--- config.mk ---
export PLATFORM = asap7
export DESIGN_NAME = mem_access_unit
export DESIGN_NICKNAME = d
export VERILOG_FILES = /design/src/rtl/mem_access_unit.sv
export SDC_FILE = /design/constraint.sdc
export NUM_CORES = 1
export LEC_CHECK = 0
export BUFFER_PORTS_ARGS = -buffer_cell BUFx4_ASAP7_75t_R
export CORE_MARGIN = 1
export CORE_UTILIZATION = 30
export CORNER = TC
export DETAILED_ROUTE_END_ITERATION = 16
export PLACE_DENSITY = 0.56
export SYNTH_ARGS = -nofsm -noshare
export SYNTH_HDL_FRONTEND = slang
export SYNTH_SLANG_ARGS = --single-unit
--- constraint.sdc ---
# times in ps, capacitances in fF
create_clock -name clk -period 530 [get_ports clk]
set_input_delay 26.5 -clock clk [delete_from_list [all_inputs] [get_ports clk]]
set_output_delay 26.5 -clock clk [all_outputs]
set_load 2 [all_outputs]
--- src/rtl/mem_access_unit.sv ---
// MEM-stage data-memory access controller: issues one req/ack bus transaction per
// load/store held in EX/MEM, stalls the upstream pipeline, and extends load results.
module mem_access_unit #(
  parameter int datawidth   = 32,
  parameter int ACK_TIMEOUT = 16
) (
  input  logic                 clk,
  input  logic                 rst,
  input  logic [datawidth-1:0] ALU_in,
  input  logic [datawidth-1:0] datareg_in,
  input  logic [1:0]           WBsel_in,
  input  logic                 MEMRw_in,
  input  logic [2:0]           Rsel_in,
  input  logic [1:0]           Wsel_in,
  output logic                 dmem_req,
  output logic                 dmem_we,
  output logic [datawidth-1:0] dmem_addr,
  output logic [datawidth-1:0] dmem_wdata,
  output logic [3:0]           dmem_be,
  input  logic                 dmem_ack,
  input  logic [datawidth-1:0] dmem_rdata,
  output logic                 mem_stall,
  output logic [datawidth-1:0] load_data,
  output logic                 load_valid,
  output logic                 misalign_err,
  output logic                 bus_err
);

  typedef enum logic [1:0] {IDLE = 2'd0, BUSY = 2'd1, DONE = 2'd2} state_t;

  localparam logic [7:0] TIMEOUT_LAST = 8'(ACK_TIMEOUT - 1);

  state_t      state, next_state;
  logic [7:0]  wait_cnt;
  logic [1:0]  off_q;
  logic [1:0]  size_q;
  logic        uns_q;
  logic        is_load_q;

  logic        is_store, is_load, is_op;
  logic [1:0]  size;
  logic        uns;
  logic        size_ok, aligned, legal, misaligned;
  logic [3:0]  be;
  logic [31:0] wdata;

  function automatic logic [31:0] extract(input logic [31:0] rdata, input logic [1:0] off,
                                          input logic [1:0] sz, input logic u);
    logic [7:0]  b;
    logic [15:0] h;
    logic [31:0] r;
    case (off)
      2'd0:    b = rdata[7:0];
      2'd1:    b = rdata[15:8];
      2'd2:    b = rdata[23:16];
      default: b = rdata[31:24];
    endcase
    h = off[1] ? rdata[31:16] : rdata[15:0];
    case (sz)
      2'd0:    r = {{24{~u & b[7]}}, b};
      2'd1:    r = {{16{~u & h[15]}}, h};
      default: r = rdata;
    endcase
    return r;
  endfunction

  assign is_store = MEMRw_in;
  assign is_load  = ~MEMRw_in & (WBsel_in == 2'b01);
  assign is_op    = is_store | is_load;

  // Decode access size and legality, and build store lanes.
  always_comb begin
    size    = 2'd0;
    uns     = 1'b0;
    size_ok = 1'b0;
    if (is_store) begin
      case (Wsel_in)
        2'b00:   begin size = 2'd0; size_ok = 1'b1; end
        2'b01:   begin size = 2'd1; size_ok = 1'b1; end
        2'b10:   begin size = 2'd2; size_ok = 1'b1; end
        default: size_ok = 1'b0;
      endcase
    end else begin
      case (Rsel_in)
        3'b000:  begin size = 2'd0; size_ok = 1'b1; end
        3'b001:  begin size = 2'd1; size_ok = 1'b1; end
        3'b010:  begin size = 2'd2; size_ok = 1'b1; end
        3'b100:  begin size = 2'd0; uns = 1'b1; size_ok = 1'b1; end
        3'b101:  begin size = 2'd1; uns = 1'b1; size_ok = 1'b1; end
        default: size_ok = 1'b0;
      endcase
    end
    case (size)
      2'd1:    aligned = ~ALU_in[0];
      2'd2:    aligned = (ALU_in[1:0] == 2'b00);
      default: aligned = 1'b1;
    endcase
    legal      = is_op & size_ok & aligned;
    misaligned = is_op & ~(size_ok & aligned);
    case (size)
      2'd0:    be = 4'b0001 << ALU_in[1:0];
      2'd1:    be = 4'b0011 << ALU_in[1:0];
      default: be = 4'b1111;
    endcase
    if (!is_store) begin
      wdata = 32'h0000_0000;
    end else begin
      case (size)
        2'd0:    wdata = {4{datareg_in[7:0]}};
        2'd1:    wdata = {2{datareg_in[15:0]}};
        default: wdata = datareg_in;
      endcase
    end
  end

  // State register.
  always_ff @(posedge clk or posedge rst) begin
    if (rst) state <= IDLE;
    else     state <= next_state;
  end

  // Next-state logic; DONE always returns to IDLE so the held op is not reissued.
  always_comb begin
    next_state = state;
    case (state)
      IDLE:    if (legal) next_state = BUSY;
      BUSY:    if (dmem_ack || wait_cnt == TIMEOUT_LAST) next_state = DONE;
      DONE:    next_state = IDLE;
      default: next_state = IDLE;
    endcase
  end

  // Stall covers the accept cycle and every BUSY cycle; forced low in reset.
  assign mem_stall = ~rst & (((state == IDLE) & legal) | (state == BUSY));

  // Bus fields, wait counter, load result and status pulses.
  always_ff @(posedge clk or posedge rst) begin
    if (rst) begin
      dmem_req     <= 1'b0;
      dmem_we      <= 1'b0;
      dmem_addr    <= '0;
      dmem_wdata   <= '0;
      dmem_be      <= 4'b0000;
      wait_cnt     <= 8'd0;
      off_q        <= 2'd0;
      size_q       <= 2'd0;
      uns_q        <= 1'b0;
      is_load_q    <= 1'b0;
      load_data    <= '0;
      load_valid   <= 1'b0;
      misalign_err <= 1'b0;
      bus_err      <= 1'b0;
    end else begin
      load_valid   <= 1'b0;
      misalign_err <= 1'b0;
      bus_err      <= 1'b0;
      case (state)
        IDLE: begin
          if (legal) begin
            dmem_req   <= 1'b1;
            dmem_we    <= is_store;
            dmem_addr  <= {ALU_in[31:2], 2'b00};
            dmem_wdata <= wdata;
            dmem_be    <= be;
            off_q      <= ALU_in[1:0];
            size_q     <= size;
            uns_q      <= uns;
            is_load_q  <= is_load;
            wait_cnt   <= 8'd0;
          end else if (misaligned) begin
            misalign_err <= 1'b1;
          end
        end
        BUSY: begin
          if (dmem_ack) begin
            dmem_req <= 1'b0;
            if (is_load_q) begin
              load_data  <= extract(dmem_rdata, off_q, size_q, uns_q);
              load_valid <= 1'b1;
            end
          end else if (wait_cnt == TIMEOUT_LAST) begin
            dmem_req <= 1'b0;
            bus_err  <= 1'b1;
          end else begin
            wait_cnt <= wait_cnt + 8'd1;
          end
        end
        default: ;
      endcase
    end
  end

endmodule

==> metrics.md, run 1 <==
| Metric | Value |
|---|---|
| Total power | 0.001540 W |
| IO Count | 213 |
| Max clock buf depth | 2 |
| 1st-iter DRT viols | 112 |
| CP required | 593 ps |
| Overall Global Routing Usage | 8.114% |
| Ys Warns | 1 |
| DR vias/cell | 6.251 |
| Dpl hpwl | 1.877 mm |
| DR pass1 iterations | 4 |
| Die Wd | 19.58 um |
| Clk slew on worst S/H paths | 16 ps |
| R2R Setup Slk | 136 ps |
| M2 Wirelength | 1.046 mm |
| Core area | 303.3 um^2 |
| Area leader, netlist | DFFASRHQNx1 |
| Routability Congestion | 0.5365 |
| Syn Inst Count | 679 |
| Max_slew headroom | 40.48% |
| Critical path startpoint | off_q[1] |
| Area delta synth->final | 43.54% |
| Residual DRC | 0 |
| Root cell of the clock tree | BUFx4 |
| Critical path type | reg -> reg |
| Ranking of synthesized cells by area | DFFASRHQNx1 (49%), OA21x2 (7.3%), AND3x1 (6.2%) |
| Peak supply drop | 2.817 mV |
| Dpl ws | 127.1 ps |
| Final Util | 43.88% |
| FFs w/ async S/R, synth | 100.0% |
| IO Port Bufs | 210 |
| LEAKAGE | 103.7 nW |
| Fin. max-slew vios | 0 |
| Setup crit end | load_data[24] |
| DR vias | 7683 |
| Critical path arrival | 457 ps |
| Fin nets | 1196 |
| Global-route wire length before repair | 3.902 mm |
| Initial core utilization | 30.57% |
| Synth Cell Area | 92.70 um^2 |
| MaxCap Viol Count | 0 |
| Leading cell types by count after synthesis | INVx1 (124), DFFASRHQNx1 (119), AND3x1 (66), OA21x2 (66), AND2x2 (51) |
| Netlist cell types | 33 |
| Largest net degree at the start of global routing | 63 |
| Worst R2R End | load_data[24] |
| Final setup viols | 0 |
| Mapped Avg Cell Area | 0.1365 um^2 |
| # diodes | 0 |
| Outcome | finished, final reports clean |
| Wire length on M3 | 1.129 mm |
| H-tree levels | 4 |
| FF-to-FF Start | off_q[1] |
| Fillcell total | 1613 |
| Postcts setup bufs | 0 |
| Fmax | 2.535 GHz |
| Placed Area | 120.6 um^2 |
| Number of global-route vias before repair | 7242 |
| Die height | 19.58 um |
| Wire length on M4 | 282 um |
| Design Area, Final | 133.1 um^2 |
| CTS sink cnt | 119 |
| #FFs+latches synth | 119 |
| Path depth of the worst reg2reg path | 6 |
| Worst Setup End Kind | flip-flop |
| Rows | 64 |
| Period utilisation layout | 74.42% |
| Startpoint types | flip-flop |
| Setup TNS | 0 ps |
| Final Hold Viols | 0 |
| Num CTS Buffers | 17 |
| Seq/Total Area, Yosys | 48.66% |
| RSZ-0062 raised after global routing | false |
| Critical path peak fanout | 16 |
| Clock Latency Late Sink | 84 ps |
| Synth top area share | 48.66% |
| Detail Route Antenna Nets | 0 |
| Synth Flop Type | DFFASRHQNx1 |
| Minimum clock period | 394.4 ps |
| PnR worst setup slack | 135.6 ps |
| Top-count cell post-synth | INVx1 |
| Hold Path Class | in -> reg |
| Final setup skew | 6.025 ps |
| Worst-Margin Slew | 190.5 ps |
| CTS tree | built |
| Pwr dens | 11570 nW/um^2 |
| Overflow after GRT | 0 |
| DR WL/cell | 2.086 um |
| Total Wirelength | 2.564 mm |
| Die area | 383.3 um^2 |
| Share of cells above drive strength 1 | 46.59% |
-- cells in the final DEF, fill, tap and decap left out, types with 19 or more instances in the layout --
cell type / instances
BUFx4: 211
INVx1: 123
DFFASRHQNx1: 119
TIEHIx1: 119
BUFx2: 94
OA21x2: 66
AND3x1: 66
AND2x2: 51
OR3x1: 39
AO21x1: 37
OR2x2: 32
BUFx10: 19
-- power by group --
part	switching [W]	total, W	internal (W)
Clock	0.000128	0.000301	0.000173
Sequential	0.0000590	0.000487	0.000428
Combinational	0.000344	0.000752	0.000408
-- per-stage QoR --
stage,hold WS (ps),std cells
final,3.022,1229
after global routing,0.03533,1229
after CTS,0.1905,1226
after detailed placement,42.35,1104
after global placement,41.48,1104
after floorplan,33.80,798
-- kinds of logic (layout without fill, tap and decap cells) --
family          count (synthesis)  in the layout  share of synthesized area, %
compound gates                164            164                         19.33
flops                         119            119                         48.66
other cells                     2            121                       0.09437
xor+xnor                        3              3                        0.5348
buf+inv                       165            468                         9.516
simple gates                  226            226                         21.86
-- flip-flops by register name, summed over array words and instances (netlist names), 2 cells and up --
| signal | count |
|---|---|
| load_data | 32 |
| dmem_wdata | 32 |
| wait_cnt | 8 |
| dmem_addr | 30 |
| size_q | 2 |
| state | 2 |
| dmem_be | 4 |
| off_q | 2 |
-- routing by layer --
layer,share of wire [%],up-vias,GRT usage [%]
M1,-,2926,-
M2,41,4146,19.04
M3,44,499,14.85
M4,11,112,3.591
M5,4.1,0,2.616
M6,0,0,0
M7,0,-,0
-- cell type report --
type / instances / area [um^2] / share of cell area (%)
Clock buffer: 21 / 4.155 / 3.123
Clock inverter: 10 / 1.429 / 1.074
Inverter: 124 / 5.453 / 4.098
Multi-Input combinational cell: 393 / 38.70 / 29.08
Sequential cell: 119 / 45.11 / 33.90
Tap cell: 128 / 3.732 / 2.805
Tie cell: 121 / 5.293 / 3.978
Timing Repair Buffer: 313 / 29.19 / 21.94
-- critical path, cell delays in order, from the launching register on --
cell,delay (ps)
DFFASRHQNx1,95
INVx1,72
AO211x2,49
OA211x2,31
AO21x1,18
AND3x1,73
OR3x1,30
-- worst min-delay path by stage --
stage | to | start | depth (start not counted) | slack (ps)
floorplan | load_data[11] | dmem_rdata[11] | 2 | 34
global placement | load_data[9] | rst | 2 | 41
detailed placement | load_data[9] | rst | 2 | 42
CTS | uns_q | Rsel_in[2] | 5 | 0.2
global route | dmem_addr[30] | ALU_in[30] | 4 | 0.04
finish | misalign_err | WBsel_in[1] | 5 | 3
-- repair_timing --
item / CTS / global route
hold buffers: 91 / 3
resized for setup: 0 / 0
hold endpoints to repair: 79 / 3
(Power assumes the default switching activity.)
==> run 2, diff against run 1 <==
Settings changed: ABC_AREA set to 1, PLACE_DENSITY 0.56 to 0.58.
Clock period 530 ps to 329 ps, I/O delays scaled along.
==> metrics.md, run 2 <==
| Metric | Value |
|---|---|
| Critical path arrival | 372 ps (-86 ps) |
| Slowest CP cell | DFFASRHQNx1 |
| Compound-Gate Fraction of Synth Area | 22.77% (+3.4 points) |
| Leading cell types by count after synthesis | INVx1 (167), DFFASRHQNx1 (119), NAND2x1 (109) |
| Mapped Avg Cell Area | 0.1324 um^2 (-3.0%) |
| Overflow after GRT | 0 (unchanged) |
| Ranking of synthesized cells by area | DFFASRHQNx1 (45%), NAND2x1 (9.6%), INVx1 (7.3%) |
| DR vias | 8574 (+12%) |
| Final setup skew | 5.709 ps (-0.3163 ps) |
| Final setup viols | 0 (unchanged) |
| CP required | 391 ps (-202 ps) |
| DR vias/cell | 5.766 (-7.8%) |
| DR pass1 iterations | 4 (unchanged) |
| CTS tree | built |
| Routability Congestion | 0.5543 (+3.3%) |
| Most common cell after layout, fill and taps aside | BUFx2 |
| Critical path peak fanout | 9 (-7) |
| Residual DRC | 0 (unchanged) |
| Clock Latency Late Sink | 84 ps (about the same) |
| Core area | 329.2 um^2 (+8.6%) |
| #FFs+latches synth | 119 (unchanged) |
| 1st-iter DRT viols | 164 (+46%) |
| CTS sink cnt | 119 (unchanged) |
| Main combinational cell family by area after synthesis | compound AO/OA/AOI/OAI gates |
| XOR/XNOR Fraction of Synth Area | 0.3217% (-0.21 points) |
| MaxCap Viol Count | 0 (unchanged) |
| Peak supply drop | 4.226 mV (+50%) |
| Top-count cell post-synth | INVx1 |
| Largest net degree at the start of global routing | 80 (+27%) |
| Synth Flop Type | DFFASRHQNx1 |
| Die area | 409.2 um^2 (+6.8%) |
| Die Wd | 20.23 um (+3.3%) |
| Critical path type | reg -> reg |
| Biggest registers after layout | dmem_wdata: 32 flops, load_data: 32 flops, dmem_addr: 30 flops |
| Total Wirelength | 2.638 mm (+2.9%) |
| Dpl hpwl | 1.857 mm (-1.0%) |
| Minimum clock period | 310.0 ps (-84.42 ps) |
| Area delta synth->final | 53.89% |
| Worst-Margin Slew | 114.4 ps (-76.02 ps) |
| Placed Area | 129.3 um^2 (+7.2%) |
| Most frequent cells in the layout | BUFx2 (254), BUFx4 (211), INVx1 (166), DFFASRHQNx1 (119), TIEHIx1 (119) |
| Area leader, netlist | DFFASRHQNx1 |
| Syn Inst Count | 753 (+11%) |
| Seq pwr share | 29.8% (-1.8 points) |
| Pwr dens | 18030 nW/um^2 (+56%) |
| LEAKAGE | 118.3 nW (+14%) |
| WP buf/inv | 5 (+4) |
| CP Cell Sequence | BUFx3, INVx1, NOR2x1, AND3x1, INVx1, BUFx3, AOI21x1, BUFx2, AOI21x1 |
| Initial core utilization | 30.28% (-0.28 points) |
| Overall Global Routing Usage | 7.986% (-0.13 points) |
| Global-route wire length before repair | 4.180 mm (+7.1%) |
| Fin nets | 1447 (+21%) |
| Switch Pwr | 0.001032 W (+94%) |
| Hold Path Class | in -> reg |
| Fin. max-slew vios | 0 (unchanged) |
| Num CTS Buffers | 17 (unchanged) |
| Clk slew on worst S/H paths | 16 ps (about the same) |
| Root cell of the clock tree | BUFx4 |
| Clk pwr share | 17.6% (-2.0 points) |
| Internal power | 0.001734 W (+72%) |
| Period utilisation layout | 94.23% (+20 points) |
| Max clock buf depth | 2 (unchanged) |
| Top Family by Delay on Critical Path | buffers and inverters |
| Startpoint types | flip-flop |
| Synth top area share | 45.25% (-3.4 points) |
| Share of cells above drive strength 1 | 46.42% (-0.18 points) |
| Worst Setup End Kind | flip-flop |
| FFs w/ async S/R, synth | 100.0% (unchanged) |
| Max stage delay on crit path | 60 ps (-35 ps) |
| Die height | 20.23 um (+3.3%) |
| Combinational share of power | 52.6% (+3.8 points) |
| DR WL/cell | 1.774 um (-15%) |
| Final Hold Viols | 0 (unchanged) |
| Rows | 67 (+4.7%) |
| Setup TNS | 0 ps (unchanged) |
| H-tree levels | 4 (unchanged) |
| Adder-Cell Fraction of Synth Area | 0% (unchanged) |
| Synth Cell Area | 99.70 um^2 (+7.5%) |
| Seq/Total Area, Yosys | 45.25% (-3.4 points) |
| Simple-gate share of the synthesized area | 20.61% (-1.3 points) |
| RSZ-0062 raised after global routing | false |
| Fmax | 3.226 GHz (+27%) |
| Hold Path Depth | 5 (unchanged) |
| IO Count | 213 (unchanged) |
| Max_slew headroom | 64.23% (+24 points) |
| Path depth of the worst reg2reg path | 9 (+3) |
| CP Depth | 9 (+3) |
| Detail Route Antenna Nets | 0 (unchanged) |
| Sw Ratio | 37.32% (+2.8 points) |
| Design Area, Final | 153.4 um^2 (+15%) |
| IO Port Bufs | 210 (unchanged) |
| Netlist cell types | 31 (-6.1%) |
| Number of global-route vias before repair | 8441 (+17%) |
| # diodes | 0 (unchanged) |
| Outcome | finished, final reports clean |
| Ys Warns | 1 (unchanged) |
[run 2: changes by cell type in the layout (fill, tap and decap cells not counted), moves of 15 or more]
cell | before | now
AND2x2 | 51 | 19
OAI21x1 | 12 | 27
INVx1 | 123 | 166
AOI21x1 | 12 | 37
OR2x2 | 32 | 0
OAI22x1 | 0 | 18
OR3x1 | 39 | 5
NOR2x1 | 3 | 63
BUFx2 | 94 | 254
AND3x1 | 66 | 8
NAND2x1 | 16 | 109
[run 2: cells by family (layout without fill, tap and decap cells)]
family	Yosys count	count (layout)
other	2	121
AND/OR/NAND/NOR	221	221
flip-flops	119	119
buffers and inverters	209	690
AO/OA/AOI/OAI	200	200
XOR/XNOR	2	2
[run 2: what timing repair did]
| item | in CTS | in global routing |
|---|---|---|
| cloned | 0 | 0 |
| setup buffers | 2 | 2 |
| pin swaps | 0 | 1 |
| setup endpoints to repair | 1 | 1 |
| endpoints found under the hold margin | 138 | 7 |
| resized for setup | 1 | 1 |
| hold buffers | 247 | 7 |
[run 2: worst paths after layout]
| check | startpoint | endpoint | slack, ps |
|---|---|---|---|
| hold reg to reg | dmem_req | dmem_req | 56 |
| setup / recovery | state[1] | load_data[20] | 19 |
| min in group asynchronous | rst | dmem_addr[3] | 12 |
| setup reg to reg | state[1] | load_data[20] | 19 |
| hold / removal | ALU_in[1] | dmem_be[0] | 1 |
| max in group asynchronous | rst | dmem_wdata[17] | 210 |
[run 2: cell type report]
type                            instances  area (um^2)
Clock buffer                           23        4.476
Fill cell                            1767        175.8
Timing Repair Buffer                  487        42.72
Tap cell                              134        3.907
Tie cell                              121        5.293
Clock inverter                          9       0.7582
Multi-Input combinational cell        423        43.57
Inverter                              171        7.596
Sequential cell                       119        45.11
[run 2: power groups by stage]
| stage | sequential, W | clock [W] | combinational (W) |
|---|---|---|---|
| detailed placement | 0.000835 | 0 | 0.00132 |
| floorplan | 0.000813 | 0 | 0.000898 |
| finish | 0.000824 | 0.000488 | 0.00145 |
| CTS | 0.000825 | 0.000494 | 0.00146 |
| global route | 0.000837 | 0.000510 | 0.00153 |
| global placement | 0.000835 | 0 | 0.00132 |
[run 2: per-stage QoR]
stage          cells  hold slack (ps)  power [W]  util (%)  worst slack (ps)
2_1_floorplan    872            22.22   0.001711         -             47.64
3_3_place_gp    1197            51.15   0.002157     39.28             33.43
3_5_place_dp    1197            51.32   0.002159     39.28             28.01
4_1_cts         1478           -3.061   0.002780     46.39             6.141
5_1_grt         1487           0.5220   0.002877     46.61             7.974
6_report        1487            1.499   0.002766     46.61             18.99
[run 2: worst register-to-register path, stage by stage, from the launching register on]
cell	delay (ps)
DFFASRHQNx1	60
BUFx3	25
INVx1	10
NOR2x1	27
AND3x1	36
INVx1	34
BUFx3	41
AOI21x1	19
BUFx2	23
AOI21x1	12
[run 2: routing by layer]
| metal | share of wire, % | wire [um] | GRT usage [%] |
|---|---|---|---|
| M4 | 9.3 | 245 | 3.202 |
| M6 | 0 | 0 | 0 |
| M2 | 38 | 1012 | 17.51 |
| M5 | 4.4 | 115 | 2.524 |
| M3 | 48 | 1264 | 15.84 |
| M7 | 0 | 0 | 0 |
==> run 3, diff against run 2 <==
Settings changed: ABC_AREA 1 to not set.
==> metrics.md, run 3 (synthesized netlist as in run 1, its figures left out) <==
| Metric | Value |
|---|---|
| Outcome | finished, final reports clean |
| Share of cells above drive strength 1 | 50.25% (+3.8 points) |
| Most common cell after layout, fill and taps aside | BUFx4 |
| Core area | 303.3 um^2 (-7.9%) |
| Pwr dens | 18120 nW/um^2 (+0.52%) |
| 1st-iter DRT viols | 217 (+32%) |
| Residual DRC | 0 (unchanged) |
| Post_cts resized | 0 (-1) |
| Biggest registers after layout | dmem_wdata: 32 flops, load_data: 32 flops, dmem_addr: 30 flops |
| Clock Latency Late Sink | 83 ps (about the same) |
| MaxCap Viol Count | 0 (unchanged) |
| Peak supply drop | 4.129 mV (-2.3%) |
| Global-route wire length before repair | 4.030 mm (-3.6%) |
| Number of global-route vias before repair | 7516 (-11%) |
| CTS tree | built |
| Die Wd | 19.58 um (-3.2%) |
| Routability Congestion | 0.5437 (-1.9%) |
| Most frequent cells in the layout | BUFx4 (211), BUFx2 (160), INVx1 (123), DFFASRHQNx1 (119), TIEHIx1 (119) |
| Setup TNS | 0 ps (unchanged) |
| Critical path peak fanout | 16 (+7) |
| Final setup viols | 0 (unchanged) |
| Overflow after GRT | 0 (unchanged) |
| Die area | 383.3 um^2 (-6.3%) |
| Final Hold Viols | 0 (unchanged) |
| Worst Setup End Kind | flip-flop |
| Critical path type | reg -> reg |
| Area delta synth->final | 50.66% |
| Critical path arrival | 376 ps (+4 ps) |
| Wire length on M4 | 282 um (+15%) |
| Largest net degree at the start of global routing | 57 (-29%) |
| Num CTS Buffers | 17 (unchanged) |
| H-tree levels | 4 (unchanged) |
| # diodes | 0 (unchanged) |
| Total power | 0.002531 W (-8.5%) |
| Minimum clock period | 312.2 ps (+2.184 ps) |
| RSZ-0062 raised after global routing | false |
| Period utilisation layout | 94.89% (+0.66 points) |
| DR pass1 iterations | 4 (unchanged) |
| Wire length on M3 | 1.176 mm (-7.0%) |
| Rows | 64 (-4.5%) |
| DR vias/cell | 6.188 (+7.3%) |
| Root cell of the clock tree | BUFx4 |
| LEAKAGE | 111.1 nW (-6.0%) |
| Clk slew on worst S/H paths | 15 ps (about the same) |
| CP required | 392 ps (+2 ps) |
| Final setup skew | 5.500 ps (-0.2087 ps) |
| DR vias | 8106 (-5.5%) |
| Worst-Margin Slew | 133.5 ps (+19.02 ps) |
| Total Wirelength | 2.631 mm (-0.27%) |
| Fmax | 3.203 GHz (-0.70%) |
| Overall Global Routing Usage | 8.295% (+0.31 points) |
| Max_slew headroom | 58.29% (-5.9 points) |
| Die height | 19.58 um (-3.2%) |
| M2 Wirelength | 1.058 mm (+4.5%) |
| Hold Path Class | in -> reg |
| Dpl hpwl | 1.870 mm (+0.69%) |
| Max clock buf depth | 2 (unchanged) |
| IO Port Bufs | 210 (unchanged) |
| IO Count | 213 (unchanged) |
| Startpoint types | flip-flop |
| Fin nets | 1276 (-12%) |
| DR WL/cell | 2.008 um (+13%) |
| Initial core utilization | 30.57% (+0.28 points) |
| Detail Route Antenna Nets | 0 (unchanged) |
| Fin. max-slew vios | 0 (unchanged) |
| CTS sink cnt | 119 (unchanged) |
[run 3: cell count changes in the layout (fill, tap and decap cells not counted), moves of 9 or more]
cell	delta
NOR2x1	-60
INVx1	-43
OR4x1	+11
OAI21x1	-15
AND3x1	+58
NAND3x1	-9
OAI22x1	-18
AND2x2	+32
AOI21x1	-25
BUFx2	-94
NAND2x1	-93
AO21x1	+11
OR3x1	+34
OR2x2	+32
[run 3: metal layers]
| layer | up-vias | share of wire (%) | global-route usage (%) |
|---|---|---|---|
| M5 | 0 | 4.3 | 2.605 |
| M6 | 0 | 0 | 0 |
| M7 | - | 0 | 0 |
| M3 | 497 | 45 | 15.20 |
| M1 | 3088 | - | - |
| M2 | 4407 | 40 | 19.42 |
| M4 | 114 | 11 | 3.733 |
[run 3: cell type report]
cell class | instances | area, um^2
Clock buffer | 19 | 3.776
Clock inverter | 13 | 1.968
Fill cell | 1621 | 163.6
Inverter | 124 | 5.453
Multi-Input combinational cell | 393 | 38.70
Sequential cell | 119 | 45.11
Tap cell | 128 | 3.732
Tie cell | 121 | 5.293
Timing Repair Buffer | 393 | 35.63
[run 3: what timing repair did]
action                                 CTS  global route
setup buffers                            0             4
setup endpoints to repair                0             4
endpoints found under the hold margin  110             1
hold buffers                           159             1
[run 3: stage by stage]
step                      cell area (um^2)  setup WS (ps)  hold slack (ps)  utilization, %  std cells
final                                139.7          16.81            2.946           46.05       1310
after floorplan                      97.92          38.62            23.75               -        798
after global placement               121.8          27.78            46.10           40.18       1114
after global routing                 139.7          5.981          0.05097           46.05       1310
after CTS                            139.2          5.277           0.5376           45.89       1305
after detailed placement             121.8          21.43            45.20           40.18       1114
[run 3: where the power goes]
part,switching [W],internal (W),leakage (nW)
Clock,0.000220,0.000262,7.32
Sequential,0.0000822,0.000689,20.6
Combinational,0.000578,0.000700,83.2
Total,0.000880,0.00165,111
[run 3: critical path: stages, from the launching register on]
cell	delay, ps
DFFASRHQNx1	68
INVx1	30
AO211x2	35
OA211x2	31
AO21x1	18
AND3x1	77
OR3x1	31
[run 3: path summary, 6_finish.rpt]
kind / slack [ps] / start / endpoint / depth (start not counted)
min in group asynchronous: 6 / rst / dmem_addr[22] / 5
setup / recovery: 17 / off_q[1] / load_data[18] / 6
max in group asynchronous: 268 / rst / dmem_addr[21] / 5
hold / removal: 3 / datareg_in[8] / dmem_wdata[8] / 4
hold reg to reg: 56 / load_data[3] / load_data[3] / 1
setup reg to reg: 17 / off_q[1] / load_data[18] / 6
